[config.mk]
export PLATFORM = asap7
export DESIGN_NAME = drop_sequencer
export DESIGN_NICKNAME = d
export VERILOG_FILES = /design/src/rtl/drop_sequencer.sv
export SDC_FILE = /design/constraint.sdc
export NUM_CORES = 1
export LEC_CHECK = 0
export BUFFER_PORTS_ARGS = -buffer_cell BUFx2_ASAP7_75t_R
export CAP_MARGIN = 20
export CORE_MARGIN = 1.2
export CORE_UTILIZATION = 35
export CORNER = BC
export CTS_BUF_LIST = BUFx8_ASAP7_75t_R
export DETAILED_ROUTE_END_ITERATION = 7
export PLACE_DENSITY = 0.61
export SYNTH_ARGS = -nofsm -noshare
export SYNTH_HDL_FRONTEND = slang
export SYNTH_SLANG_ARGS = --single-unit
[constraint.sdc]
# times in ps, capacitances in fF
create_clock -name frame_clk -period 220 [get_ports frame_clk]
set_clock_uncertainty 10 [all_clocks]
set_input_delay 11 -clock frame_clk [delete_from_list [all_inputs] [get_ports frame_clk]]
set_output_delay 11 -clock frame_clk [all_outputs]
set_load 2 [all_outputs]
[src/rtl/drop_sequencer.sv]
// drop_sequencer: frame-rate falling-piece FSM (gravity, lock delay, key auto-repeat).
// Define HARD_DROP_EN to add the space-bar hard drop state.
module drop_sequencer #(
  parameter int GRAVITY_FRAMES = 30,
  parameter int LOCK_FRAMES = 15,
  parameter int REPEAT_FRAMES = 8
) (
  input  logic       frame_clk,
  input  logic       Reset,
  input  logic [7:0] keycode,
  input  logic       blocked_down,
  input  logic       blocked_left,
  input  logic       blocked_right,
  input  logic       spawn_blocked,
  input  logic       lock_ack,
  output logic       move_left,
  output logic       move_right,
  output logic       move_down,
  output logic       rotate,
  output logic       spawn_req,
  output logic       lock_req,
  output logic [2:0] state,
  output logic       game_over
);
  typedef enum logic [2:0] {
    IDLE = 3'd0, SPAWN = 3'd1, FALL = 3'd2, LOCKING = 3'd3, LOCK_WAIT = 3'd4, GAME_OVER = 3'd5
`ifdef HARD_DROP_EN
    , HARD_DROP = 3'd6
`endif
  } state_t;
  state_t state_q;
  logic [9:0] grav_q, grav_d;
  logic [7:0] rep_q, rep_d, lock_q, lock_d, prev_q;
  logic pend_q, ml_q, mr_q, md_q, rot_q, spawn_q, lockr_q, go_q;
  logic is_l, is_r, is_rot, act_key, fresh, fire, want, lat, tick, down, hd;
  always_comb begin
    is_l = keycode == 8'h04;
    is_r = keycode == 8'h07;
    is_rot = keycode == 8'h1A;
    act_key = is_l || is_r || is_rot;
    fresh = keycode != prev_q;
    fire = act_key && (fresh || rep_q == 8'(REPEAT_FRAMES - 1));
    want = act_key && (fire || pend_q);
`ifdef HARD_DROP_EN
    hd = keycode == 8'h2C && fresh;
`else
    hd = 1'b0;
`endif
    lat = want && !hd;
    rep_d = (!act_key || fire) ? 8'd0 : (rep_q == 8'hFF ? rep_q : rep_q + 8'd1);
    tick = grav_q == 10'(GRAVITY_FRAMES - 1) || keycode == 8'h16;
    down = tick && !blocked_down;
    grav_d = tick ? 10'd0 : (grav_q == 10'h3FF ? grav_q : grav_q + 10'd1);
    lock_d = lock_q == 8'hFF ? lock_q : lock_q + 8'd1;
  end
  always_ff @(posedge frame_clk or posedge Reset) begin
    if (Reset) begin
      state_q <= IDLE;
      grav_q <= '0;
      rep_q <= '0;
      lock_q <= '0;
      prev_q <= '0;
      pend_q <= 1'b0;
      ml_q <= 1'b0;
      mr_q <= 1'b0;
      md_q <= 1'b0;
      rot_q <= 1'b0;
      spawn_q <= 1'b0;
      lockr_q <= 1'b0;
      go_q <= 1'b0;
    end else begin
      prev_q <= keycode;
      pend_q <= 1'b0;
      rep_q <= '0;
      ml_q <= 1'b0;
      mr_q <= 1'b0;
      md_q <= 1'b0;
      rot_q <= 1'b0;
      spawn_q <= 1'b0;
      case (state_q)
        IDLE: if (keycode == 8'h28) begin
          state_q <= SPAWN;
          spawn_q <= 1'b1;
        end
        SPAWN: begin
          grav_q <= '0;
          state_q <= spawn_blocked ? GAME_OVER : FALL;
          go_q <= spawn_blocked;
        end
        FALL: begin
          rep_q <= rep_d;
          grav_q <= grav_d;
          md_q <= down && !hd;
          // a key action that loses to move_down is replayed next frame
          pend_q <= down && lat;
          ml_q <= !down && lat && is_l && !blocked_left;
          mr_q <= !down && lat && is_r && !blocked_right;
          rot_q <= !down && lat && is_rot;
          if (tick && blocked_down) begin
            state_q <= LOCKING;
            lock_q <= '0;
          end
`ifdef HARD_DROP_EN
          if (hd) state_q <= HARD_DROP;
`endif
        end
        LOCKING: begin
          rep_q <= rep_d;
          ml_q <= lat && is_l && !blocked_left;
          mr_q <= lat && is_r && !blocked_right;
          rot_q <= lat && is_rot;
          if (!blocked_down) begin
            state_q <= FALL;
            grav_q <= '0;
          end else if (lock_q == 8'(LOCK_FRAMES - 1) && !hd) begin
            state_q <= LOCK_WAIT;
            lockr_q <= 1'b1;
            ml_q <= 1'b0;
            mr_q <= 1'b0;
            rot_q <= 1'b0;
          end else lock_q <= lock_d;
`ifdef HARD_DROP_EN
          if (hd) state_q <= HARD_DROP;
`endif
        end
        LOCK_WAIT: if (lock_ack) begin
          state_q <= SPAWN;
          lockr_q <= 1'b0;
          spawn_q <= 1'b1;
        end
        GAME_OVER: if (keycode == 8'h28) begin
          state_q <= IDLE;
          go_q <= 1'b0;
        end
`ifdef HARD_DROP_EN
        HARD_DROP: if (blocked_down) begin
          state_q <= LOCK_WAIT;
          lockr_q <= 1'b1;
        end else md_q <= 1'b1;
`endif
        default: state_q <= IDLE;
      endcase
    end
  end
  assign move_left = ml_q;
  assign move_right = mr_q;
  assign move_down = md_q;
  assign rotate = rot_q;
  assign spawn_req = spawn_q;
  assign lock_req = lockr_q;
  assign game_over = go_q;
  assign state = state_q;
endmodule

==> run summary, run 1 <==
Max Cap Viol: 0
critical path required time: 234 ps
register area: 17.06 µm²
worst hold stages: 4
Remaining DRCs: 0
clock slew at reported path FFs: 14 ps
I/O pin count: 25
Tightest Pin Transition: 105.9 ps
Worst EP arrival: 228 ps
crit share post-route: 97.54%
#FFs+latches synth: 45
status: finished clean
Final Hold Vio Count: 0
die height: 12.96 µm
Crit Path Max Fanout: 4
Nets: 428
most frequent cells in the layout: 60 x BUFx2, 45 x DFFASRHQNx1, 45 x TIEHIx1
RR Endpoint: state[1]
Port Buf Inserts: 24
RSZ-0062 raised after global routing: no
CP Class: flop to flop
synthesized area per cell: 0.1384 µm²
Rel. slew slack: 66.91%
grt ovf: 0
cell area after synthesis: 39.03 µm²
H-tree lvl count: 2
DR WL/cell: 1.567 µm
register area share after synthesis: 43.71%
worst hold path type: primary input to flop
R2R Setup Slk: 5 ps
final instance area: 50.45 µm²
ys async rst share: 100.0%
DRT antenna net count: 0
core area: 107.5 µm²
Top FF cell, synth: DFFASRHQNx1
Worst setup SP type: flop
R2R depth: 7
Pins Over Slew Limit: 0
ant diodes: 0
Pwr Density: 19680 mW/mm²
Final setup viols: 0
CTS Root Cell: BUFx8
Yosys cell types: 35
dpl hpwl: 556.1 µm
Clk Latency, worst-skew pair: 37 ps
crit path max-delay cell type: DFFASRHQNx1
CTS tree: done
Clock Sinks: 45
drt first pass iters: 3
first-pass GRT wire length: 1290 µm
number of fillers in the final layout: 564
Via-to-Cell Ratio: 6.069
origin of the critical flop-to-flop path: lock_q[0]
synth-to-layout area growth: 29.25%
final critical-path required period: 214.6 ps
Tot GR Track Use: 5.857%
crit path cell chain: BUFx3 -> NAND2x1 -> OR5x1 -> NAND3x1 -> OA211x2 -> AND4x1 -> AO21x1
Peak Freq: 4660 MHz
Post-Route WL: 768 µm
Hold WS: 3.419 ps
peak supply drop: 6386 µV
largest net degree at the start of global routing: 46
area of the multi-input gates: 19.45 µm²
deepest clock path buffer count: 2
element type at the critical path end: flop
critical path's largest stage delay: 45 ps
Worst Hold Endpoint: spawn_req
starting density of the core: 36.31%
Hold Crit Start: lock_ack
Syn Inst Count: 282
DIE AREA: 168.0 µm²
leading cell type in the layout, fill and taps excluded: BUFx2
Starting DRT DRC Count: 63
leakage: 26.76 nW
vias in the first global route: 2854
row count: 38
Yosys warning count: 1
DP Area: 46.52 µm²
Num CTS Buffers: 5
Chip Width: 12.96 µm
Vias: 2974
RD Place Congestion: 0.5228
share of post-route cells with drive strength above 1: 36.47%
==> cell usage after synthesis, types with 9 or more instances <==
master / count / share of area, %
OR3x1: 21 / 4.7
INVx1: 38 / 4.3
AND2x2: 11 / 2.5
NOR2x1: 10 / 2.2
XOR2x2: 10 / 4.1
AO21x1: 15 / 3.4
NAND2x1: 19 / 4.3
OAI21x1: 10 / 3.0
AND3x1: 20 / 4.5
DFFASRHQNx1: 45 / 44
AND4x1: 13 / 3.4
OA21x2: 9 / 2.4
==> stage by stage <==
stage | util, % | setup TNS, ps | cells | total power, mW | setup slack (ps)
finish | 46.93 | 0 | 490 | 0.9926 | 5.403
global route | 46.93 | 0 | 490 | 1.031 | 1.203
CTS | 46.77 | 0 | 488 | 0.9930 | 4.240
detailed placement | 43.29 | 0 | 444 | 0.7521 | 5.410
global placement | 43.29 | 0 | 444 | 0.7498 | 8.267
floorplan | - | -30.05 | 326 | 0.6650 | -4.874
==> registers in the layout, summed over array words and instances, names as in the netlist <==
signal and count:
grav_q 10, move_right 1, move_left 1, lock_req 1, pend_q 1, state 3, prev_q 8, rep_q 8
lock_q 8, spawn_req 1, game_over 1, rotate 1, move_down 1
==> cell type report <==
type                    count  share of cell area, %
well taps                  76                  4.393
clock buffers               5                  1.734
inverters                  38                  3.295
multi-input cells         189                  38.55
flip-flops and latches     45                  33.82
clock inverters             3                 0.4913
repair buffers             89                  13.82
tie cells                  45                  3.902
==> cell families after synthesis <==
logic type / Yosys count / share of synthesized area [%]
AOI/OAI and AO/OA: 60 / 16.92
xor gates and xnor gates: 12 / 4.931
buffers and inverters: 47 / 6.350
DFF: 45 / 43.71
other: 1 / 0.1121
and+or+nand+nor: 117 / 27.98
==> critical path: cells and delay by family, from the launching register on <==
family / cells / cell delay, ps
simple gates: 4 / 90
flops: 1 / 45
compound gates: 2 / 38
buf+inv: 1 / 16
==> metal layers <==
layer	track usage [%]	part of all wire, %	wire [µm]
M7	0	0	0
M6	0	0	0
M5	1.841	2.7	21
M4	1.501	6.0	46
M3	12.46	52	400
M2	12.69	39	299
==> where the power goes <==
group	total, mW	switching [mW]	internal [mW]	leakage [nW]
logic	0.500	0.270	0.230	21.1
registers	0.267	0.0213	0.246	4.73
clock network	0.225	0.114	0.111	0.940
==> worst max path at each step <==
stage,from,to,depth (start not counted)
2_1_floorplan,lock_q[0],lock_q[6],7
6_report,lock_q[0],state[1],7
3_5_place_dp,lock_q[0],lock_q[2],6
3_3_place_gp,lock_q[3],lock_q[3],6
4_1_cts,lock_q[3],lock_q[2],6
5_1_grt,lock_q[0],state[1],7
==> what timing repair did <==
| action | CTS | global route |
|---|---|---|
| hold buffers | 36 | 0 |
| setup endpoints to repair | 0 | 7 |
| setup buffers | 0 | 2 |
| hold endpoints to repair | 44 | 0 |
| resized for setup | 0 | 0 |
Power figures use the tool's default switching activity.
==> run 2, diff against run 1 <==
--- a/config.mk
+++ b/config.mk
@@ -12,6 +12,7 @@
 export CORNER = BC
 export CTS_BUF_LIST = BUFx8_ASAP7_75t_R
 export DETAILED_ROUTE_END_ITERATION = 7
+export MAX_ROUTING_LAYER = M5
 export PLACE_DENSITY = 0.61
 export SYNTH_ARGS = -nofsm -noshare
 export SYNTH_HDL_FRONTEND = slang
==> run 2 against run 1 <==
  * First-iteration DRC count down 22%
  * Sequential power barely moved
  * Clock-buffer cell count is 1 higher
==> run summary, run 2 (synthesis gave the netlist of run 1 again) <==
CTS tree: done
grt ovf: 0 (unchanged)
Largest Register: grav_q
element type at the critical path end: flop
Pwr Density: 19990 mW/mm² (+1.6%)
largest net degree at the start of global routing: 46 (unchanged)
most frequent cells in the layout: 58 x BUFx2, 45 x DFFASRHQNx1, 45 x TIEHIx1
drt first pass iters: 4 (+1)
crit share post-route: 98.56% (+1.0 points)
Worst Setup SP: lock_q[3]
row count: 38 (unchanged)
Clk Latency, worst-skew pair: 38 ps (about the same)
non-filler cells, final: 487 (-0.61%)
R2R depth: 6 (-1)
synth-to-layout area growth: 28.87%
crit path cell chain: OR5x2 -> OR4x2 -> AO32x1 -> OA21x2 -> AND4x1 -> AO21x2
die height: 12.96 µm (unchanged)
worst hold path type: primary input to flop
Rel. slew slack: 65.84% (-1.1 points)
deepest clock path buffer count: 2 (unchanged)
end point of the critical path: lock_q[4]
M2 wire length: 311 µm (+4.0%)
routed length on M4: 40 µm (-13%)
leakage: 26.66 nW (-0.37%)
vias in the first global route: 2865 (+0.39%)
M3 wire length: 400 µm (unchanged)
Crit Path Max Fanout: 8 (+4)
origin of the critical flop-to-flop path: lock_q[3]
Hold Crit Start: blocked_right
Starting DRT DRC Count: 49 (-22%)
Hold WS: 0.5073 ps (-2.912 ps)
R2R Setup Slk: 3 ps (-2 ps)
clock slew at reported path FFs: 13 ps (about the same)
Tot GR Track Use: 7.715% (+1.9 points)
Via-to-Cell Ratio: 6.125 (+0.92%)
Max Cap Viol: 0 (unchanged)
Clock Sinks: 45 (unchanged)
I/O pin count: 25 (unchanged)
critical path required time: 244 ps (+11 ps)
RSZ-0062 raised after global routing: yes
H-tree lvl count: 2 (unchanged)
CTS Root Cell: BUFx8
DR WL/cell: 1.583 µm (+1.0%)
status: finished clean
Final Hold Vio Count: 0 (unchanged)
max reg flops: 10 (unchanged)
crit path max-delay cell type: DFFASRHQNx1
Port Buf Inserts: 24 (unchanged)
number of cells on the critical path: 6 (-1)
Peak Freq: 4612 MHz (-1.0%)
Worst EP arrival: 241 ps (+13 ps)
dpl hpwl: 554.7 µm (-0.25%)
CP delay by family, top: simple AND/OR/NAND/NOR gates
RD Place Congestion: 0.5780 (+11%)
Chip Width: 12.96 µm (unchanged)
PostCTS Resize Cnt: 0 (unchanged)
core area: 107.5 µm² (unchanged)
Pins Over Slew Limit: 0 (unchanged)
Vias: 2983 (+0.30%)
Post-Route WL: 771 µm (+0.39%)
critical path's largest stage delay: 46 ps (about the same)
CP Class: flop to flop
Worst setup SP type: flop
DRT antenna net count: 0 (unchanged)
Placed Instances: 444 (unchanged)
Finished Core Util: 46.80% (-0.14 points)
final critical-path required period: 216.8 ps (+2.245 ps)
leading cell type in the layout, fill and taps excluded: BUFx2
Tightest Pin Transition: 109.3 ps (+3.416 ps)
Num CTS Buffers: 5 (unchanged)
Remaining DRCs: 0 (unchanged)
DIE AREA: 168.0 µm² (unchanged)
ant diodes: 0 (unchanged)
peak supply drop: 6507 µV (+1.9%)
RR Endpoint: lock_q[4]
starting density of the core: 36.31% (unchanged)
first-pass GRT wire length: 1311 µm (+1.6%)
share of post-route cells with drive strength above 1: 36.01% (-0.46 points)
Final setup viols: 0 (unchanged)
Nets: 425 (-0.70%)
WP buf/inv: 0 (-1)
[run 2: metal layers]
layer / up-vias / GRT usage (%) / share of wire (%)
M7: - / - / 0
M6: 0 / - / 0
M5: 0 / 1.571 / 2.5
M4: 24 / 1.501 / 5.2
M3: 106 / 12.63 / 52
M2: 1666 / 13.03 / 40
M1: 1187 / - / -
[run 2: what timing repair did]
action | CTS | global route
hold buffers | 34 | 0
setup buffers | 0 | 1
endpoints found under the setup margin | 0 | 7
endpoints found under the hold margin | 45 | 0
[run 2: per-stage QoR]
step | area (µm²) | setup slack [ps] | power [mW] | TNS, ps
6_report | 50.30 | 3.158 | 1.006 | 0
5_1_grt | 50.30 | -1.532 | 1.043 | -3.936
2_1_floorplan | 40.96 | -4.874 | 0.6650 | -30.05
3_3_place_gp | 46.52 | 8.248 | 0.7498 | 0
4_1_cts | 50.21 | 3.423 | 1.009 | 0
3_5_place_dp | 46.52 | 5.190 | 0.7525 | 0
[run 2: layout make-up]
class	count	area (µm²)
clock inverters	2	0.1604
well taps	76	2.216
repair buffers	86	6.736
clock buffers	6	1.050
multi-input cells	189	19.45
inverters	38	1.662
tie cells	45	1.968
flip-flops and latches	45	17.06
fillers	578	57.18
[run 2: worst min-delay path: stages]
cell	delay, ps
BUFx2	10
BUFx2	11
BUFx2	11
INVx1	5
AND4x1	11
[run 2: where the power goes]
group | switching (mW) | total, mW | internal, mW
logic | 0.270 | 0.498 | 0.227
registers | 0.0216 | 0.267 | 0.246
clock network | 0.112 | 0.241 | 0.129
total | 0.404 | 1.01 | 0.602
[run 2: worst min path at each step]
stage,endpoint,slack [ps],depth (start not counted)
finish,move_right,0.5,5
global route,move_right,0.7,5
detailed placement,prev_q[7],7,1
floorplan,prev_q[0],-9,0
global placement,prev_q[7],6,1
CTS,move_right,0.6,5
==> run 3, diff against run 2 <==
==> config.mk (replaced) <==
export PLATFORM = asap7
export DESIGN_NAME = drop_sequencer
export DESIGN_NICKNAME = d
export VERILOG_FILES = /design/src/rtl/drop_sequencer.sv
export SDC_FILE = /design/constraint.sdc
export NUM_CORES = 1
export LEC_CHECK = 0
export CAP_MARGIN = 20
export CORE_MARGIN = 1.2
export CORE_UTILIZATION = 35
export CORNER = BC
export CTS_BUF_LIST = BUFx8_ASAP7_75t_R
export DETAILED_ROUTE_END_ITERATION = 7
export DONT_BUFFER_PORTS = 1
export MAX_ROUTING_LAYER = M5
export PLACE_DENSITY = 0.65
export SYNTH_ARGS = -nofsm -noshare
export SYNTH_HDL_FRONTEND = slang
export SYNTH_SLANG_ARGS = --single-unit
==> run 3 against run 2 <==
  * Combinational power is 2% lower
  * Wire length up 2.1%
  * First-iteration DRC count is 14% higher
==> run summary, run 3 (synthesis gave the netlist of run 1 again) <==
worst hold path type: primary input to flop
Vias: 2980 (-0.10%)
first-pass GRT wire length: 1321 µm (+0.76%)
RSZ-0062 raised after global routing: yes
critical path required time: 244 ps (about the same)
core area: 107.5 µm² (unchanged)
Worst setup SP type: flop
starting density of the core: 36.31% (unchanged)
max reg flops: 10 (unchanged)
Pins Over Slew Limit: 0 (unchanged)
crit path max-delay cell type: DFFASRHQNx1
Post-Route WL: 787 µm (+2.1%)
Pwr Density: 19720 mW/mm² (-1.4%)
number of fillers in the final layout: 546 (-5.5%)
Finished Core Util: 46.83% (about the same)
synth-to-layout area growth: 28.95% (about the same)
most frequent cells in the layout: 55 x BUFx2, 45 x DFFASRHQNx1, 45 x TIEHIx1
crit share post-route: 98.01% (-0.55 points)
Nets: 423 (-0.47%)
Clk Latency, worst-skew pair: 38 ps (about the same)
RD Place Congestion: 0.5903 (+2.1%)
CP delay by family, top: simple AND/OR/NAND/NOR gates
Clock Sinks: 45 (unchanged)
PostCTS Resize Cnt: 0 (unchanged)
Crit Path Max Fanout: 8 (unchanged)
largest net degree at the start of global routing: 46 (unchanged)
Worst Setup SP: lock_q[2]
setup ws final: 4.376 ps (+1.218 ps)
Port Buf Inserts: 0 (-100%)
peak supply drop: 5576 µV (-14%)
status: finished clean
Tot GR Track Use: 7.749% (+0.033 points)
grt ovf: 0 (unchanged)
deepest clock path buffer count: 2 (unchanged)
Final Hold Vio Count: 0 (unchanged)
H-tree lvl count: 2 (unchanged)
share of post-route cells with drive strength above 1: 35.70% (-0.31 points)
M3 wire length: 417 µm (+4.3%)
Peak Freq: 4638 MHz (+0.56%)
M2 wire length: 297 µm (-4.5%)
post-place setup slack: 4.790 ps (-0.4006 ps)
CTS Root Cell: BUFx8
Final setup viols: 0 (unchanged)
Starting DRT DRC Count: 56 (+14%)
dpl hpwl: 551.8 µm (-0.52%)
ant diodes: 0 (unchanged)
Chip Width: 12.96 µm (unchanged)
Via-to-Cell Ratio: 6.144 (+0.31%)
drt first pass iters: 4 (unchanged)
Max Cap Viol: 0 (unchanged)
leading cell type in the layout, fill and taps excluded: BUFx2
I/O pin count: 25 (unchanged)
leakage: 26.40 nW (-0.96%)
vias in the first global route: 2912 (+1.6%)
Worst EP arrival: 240 ps (-2 ps)
critical path's largest stage delay: 47 ps (about the same)
die height: 12.96 µm (unchanged)
Largest Register: grav_q
R2R Setup Slk: 4 ps (about the same)
Hold Crit Start: keycode[5]
Tightest Pin Transition: 103.9 ps (-5.444 ps)
CP Class: flop to flop
DRT antenna net count: 0 (unchanged)
final critical-path required period: 215.6 ps (-1.218 ps)
clock slew at reported path FFs: 16 ps (+3 ps)
WP buf/inv: 0 (unchanged)
DR WL/cell: 1.623 µm (+2.5%)
routed length on M4: 40 µm (unchanged)
CTS tree: done
Rel. slew slack: 67.55% (+1.7 points)
Remaining DRCs: 0 (unchanged)
DIE AREA: 168.0 µm² (unchanged)
row count: 38 (unchanged)
crit path cell chain: OR5x2 -> OR4x2 -> AO32x1 -> OA21x2 -> AND4x1 -> AO21x2
element type at the critical path end: flop
Num CTS Buffers: 5 (unchanged)
origin of the critical flop-to-flop path: lock_q[2]
## run 3: cell count changes in the layout (fill, tap and decap cells not counted)
cell / before / now
BUFx2: 58 / 55
BUFx3: 27 / 28
BUFx8: 6 / 5
CKINVDCx5p33: 0 / 1
INVx2: 1 / 0
INVx3: 0 / 1
## run 3: worst min-delay path: cells and delay by family
family	cells	cell delay, ps
and+or+nand+nor	2	33
AOI/OAI and AO/OA	1	17
## run 3: layer usage
| metal | up-vias | part of all wire (%) | GRT usage [%] |
|---|---|---|---|
| M7 | - | 0 | - |
| M6 | 0 | 0 | - |
| M5 | 0 | 3.9 | 1.890 |
| M4 | 28 | 5.1 | 1.430 |
| M3 | 113 | 53 | 13.21 |
| M2 | 1656 | 38 | 12.23 |
| M1 | 1183 | - | - |
## run 3: path summary, 6_finish.rpt
| check | to | depth (start not counted) |
|---|---|---|
| max in group asynchronous | rep_q[7] | 4 |
| max | lock_q[3] | 6 |
| min reg2reg | grav_q[8] | 1 |
| min in group asynchronous | spawn_req | 4 |
| max reg2reg | lock_q[3] | 6 |
| min | spawn_req | 3 |
## run 3: area by class of cell
class / instances / area [µm²] / area share, %
repair buffers: 84 / 6.605 / 13.12
tie cells: 45 / 1.968 / 3.911
inverters: 38 / 1.662 / 3.302
well taps: 76 / 2.216 / 4.403
multi-input cells: 189 / 19.45 / 38.64
clock inverters: 3 / 0.4957 / 0.9849
flip-flops and latches: 45 / 17.06 / 33.89
clock buffers: 5 / 0.8748 / 1.738
## run 3: repair_timing
action                                  in CTS  in global routing
endpoints found under the hold margin       67                  1
setup buffers                                0                  1
endpoints found under the setup margin       0                  9
hold buffers                                54                  1
## run 3: per-stage QoR
stage	TNS, ps	hold WS [ps]	std cells	area [µm²]	power [mW]
floorplan	-30.05	-8.972	326	40.96	0.6650
global placement	0	-8.740	421	44.86	0.7270
detailed placement	0	-8.746	421	44.86	0.7304
CTS	0	0.1104	483	50.17	0.9950
global route	-9.314	0.1701	485	50.33	1.027
finish	0	1.200	485	50.33	0.9924
## run 3: power by group
part	internal (mW)	switching, mW	leakage, nW
logic	0.226	0.264	20.7
clock network	0.114	0.120	0.985
registers	0.245	0.0231	4.73
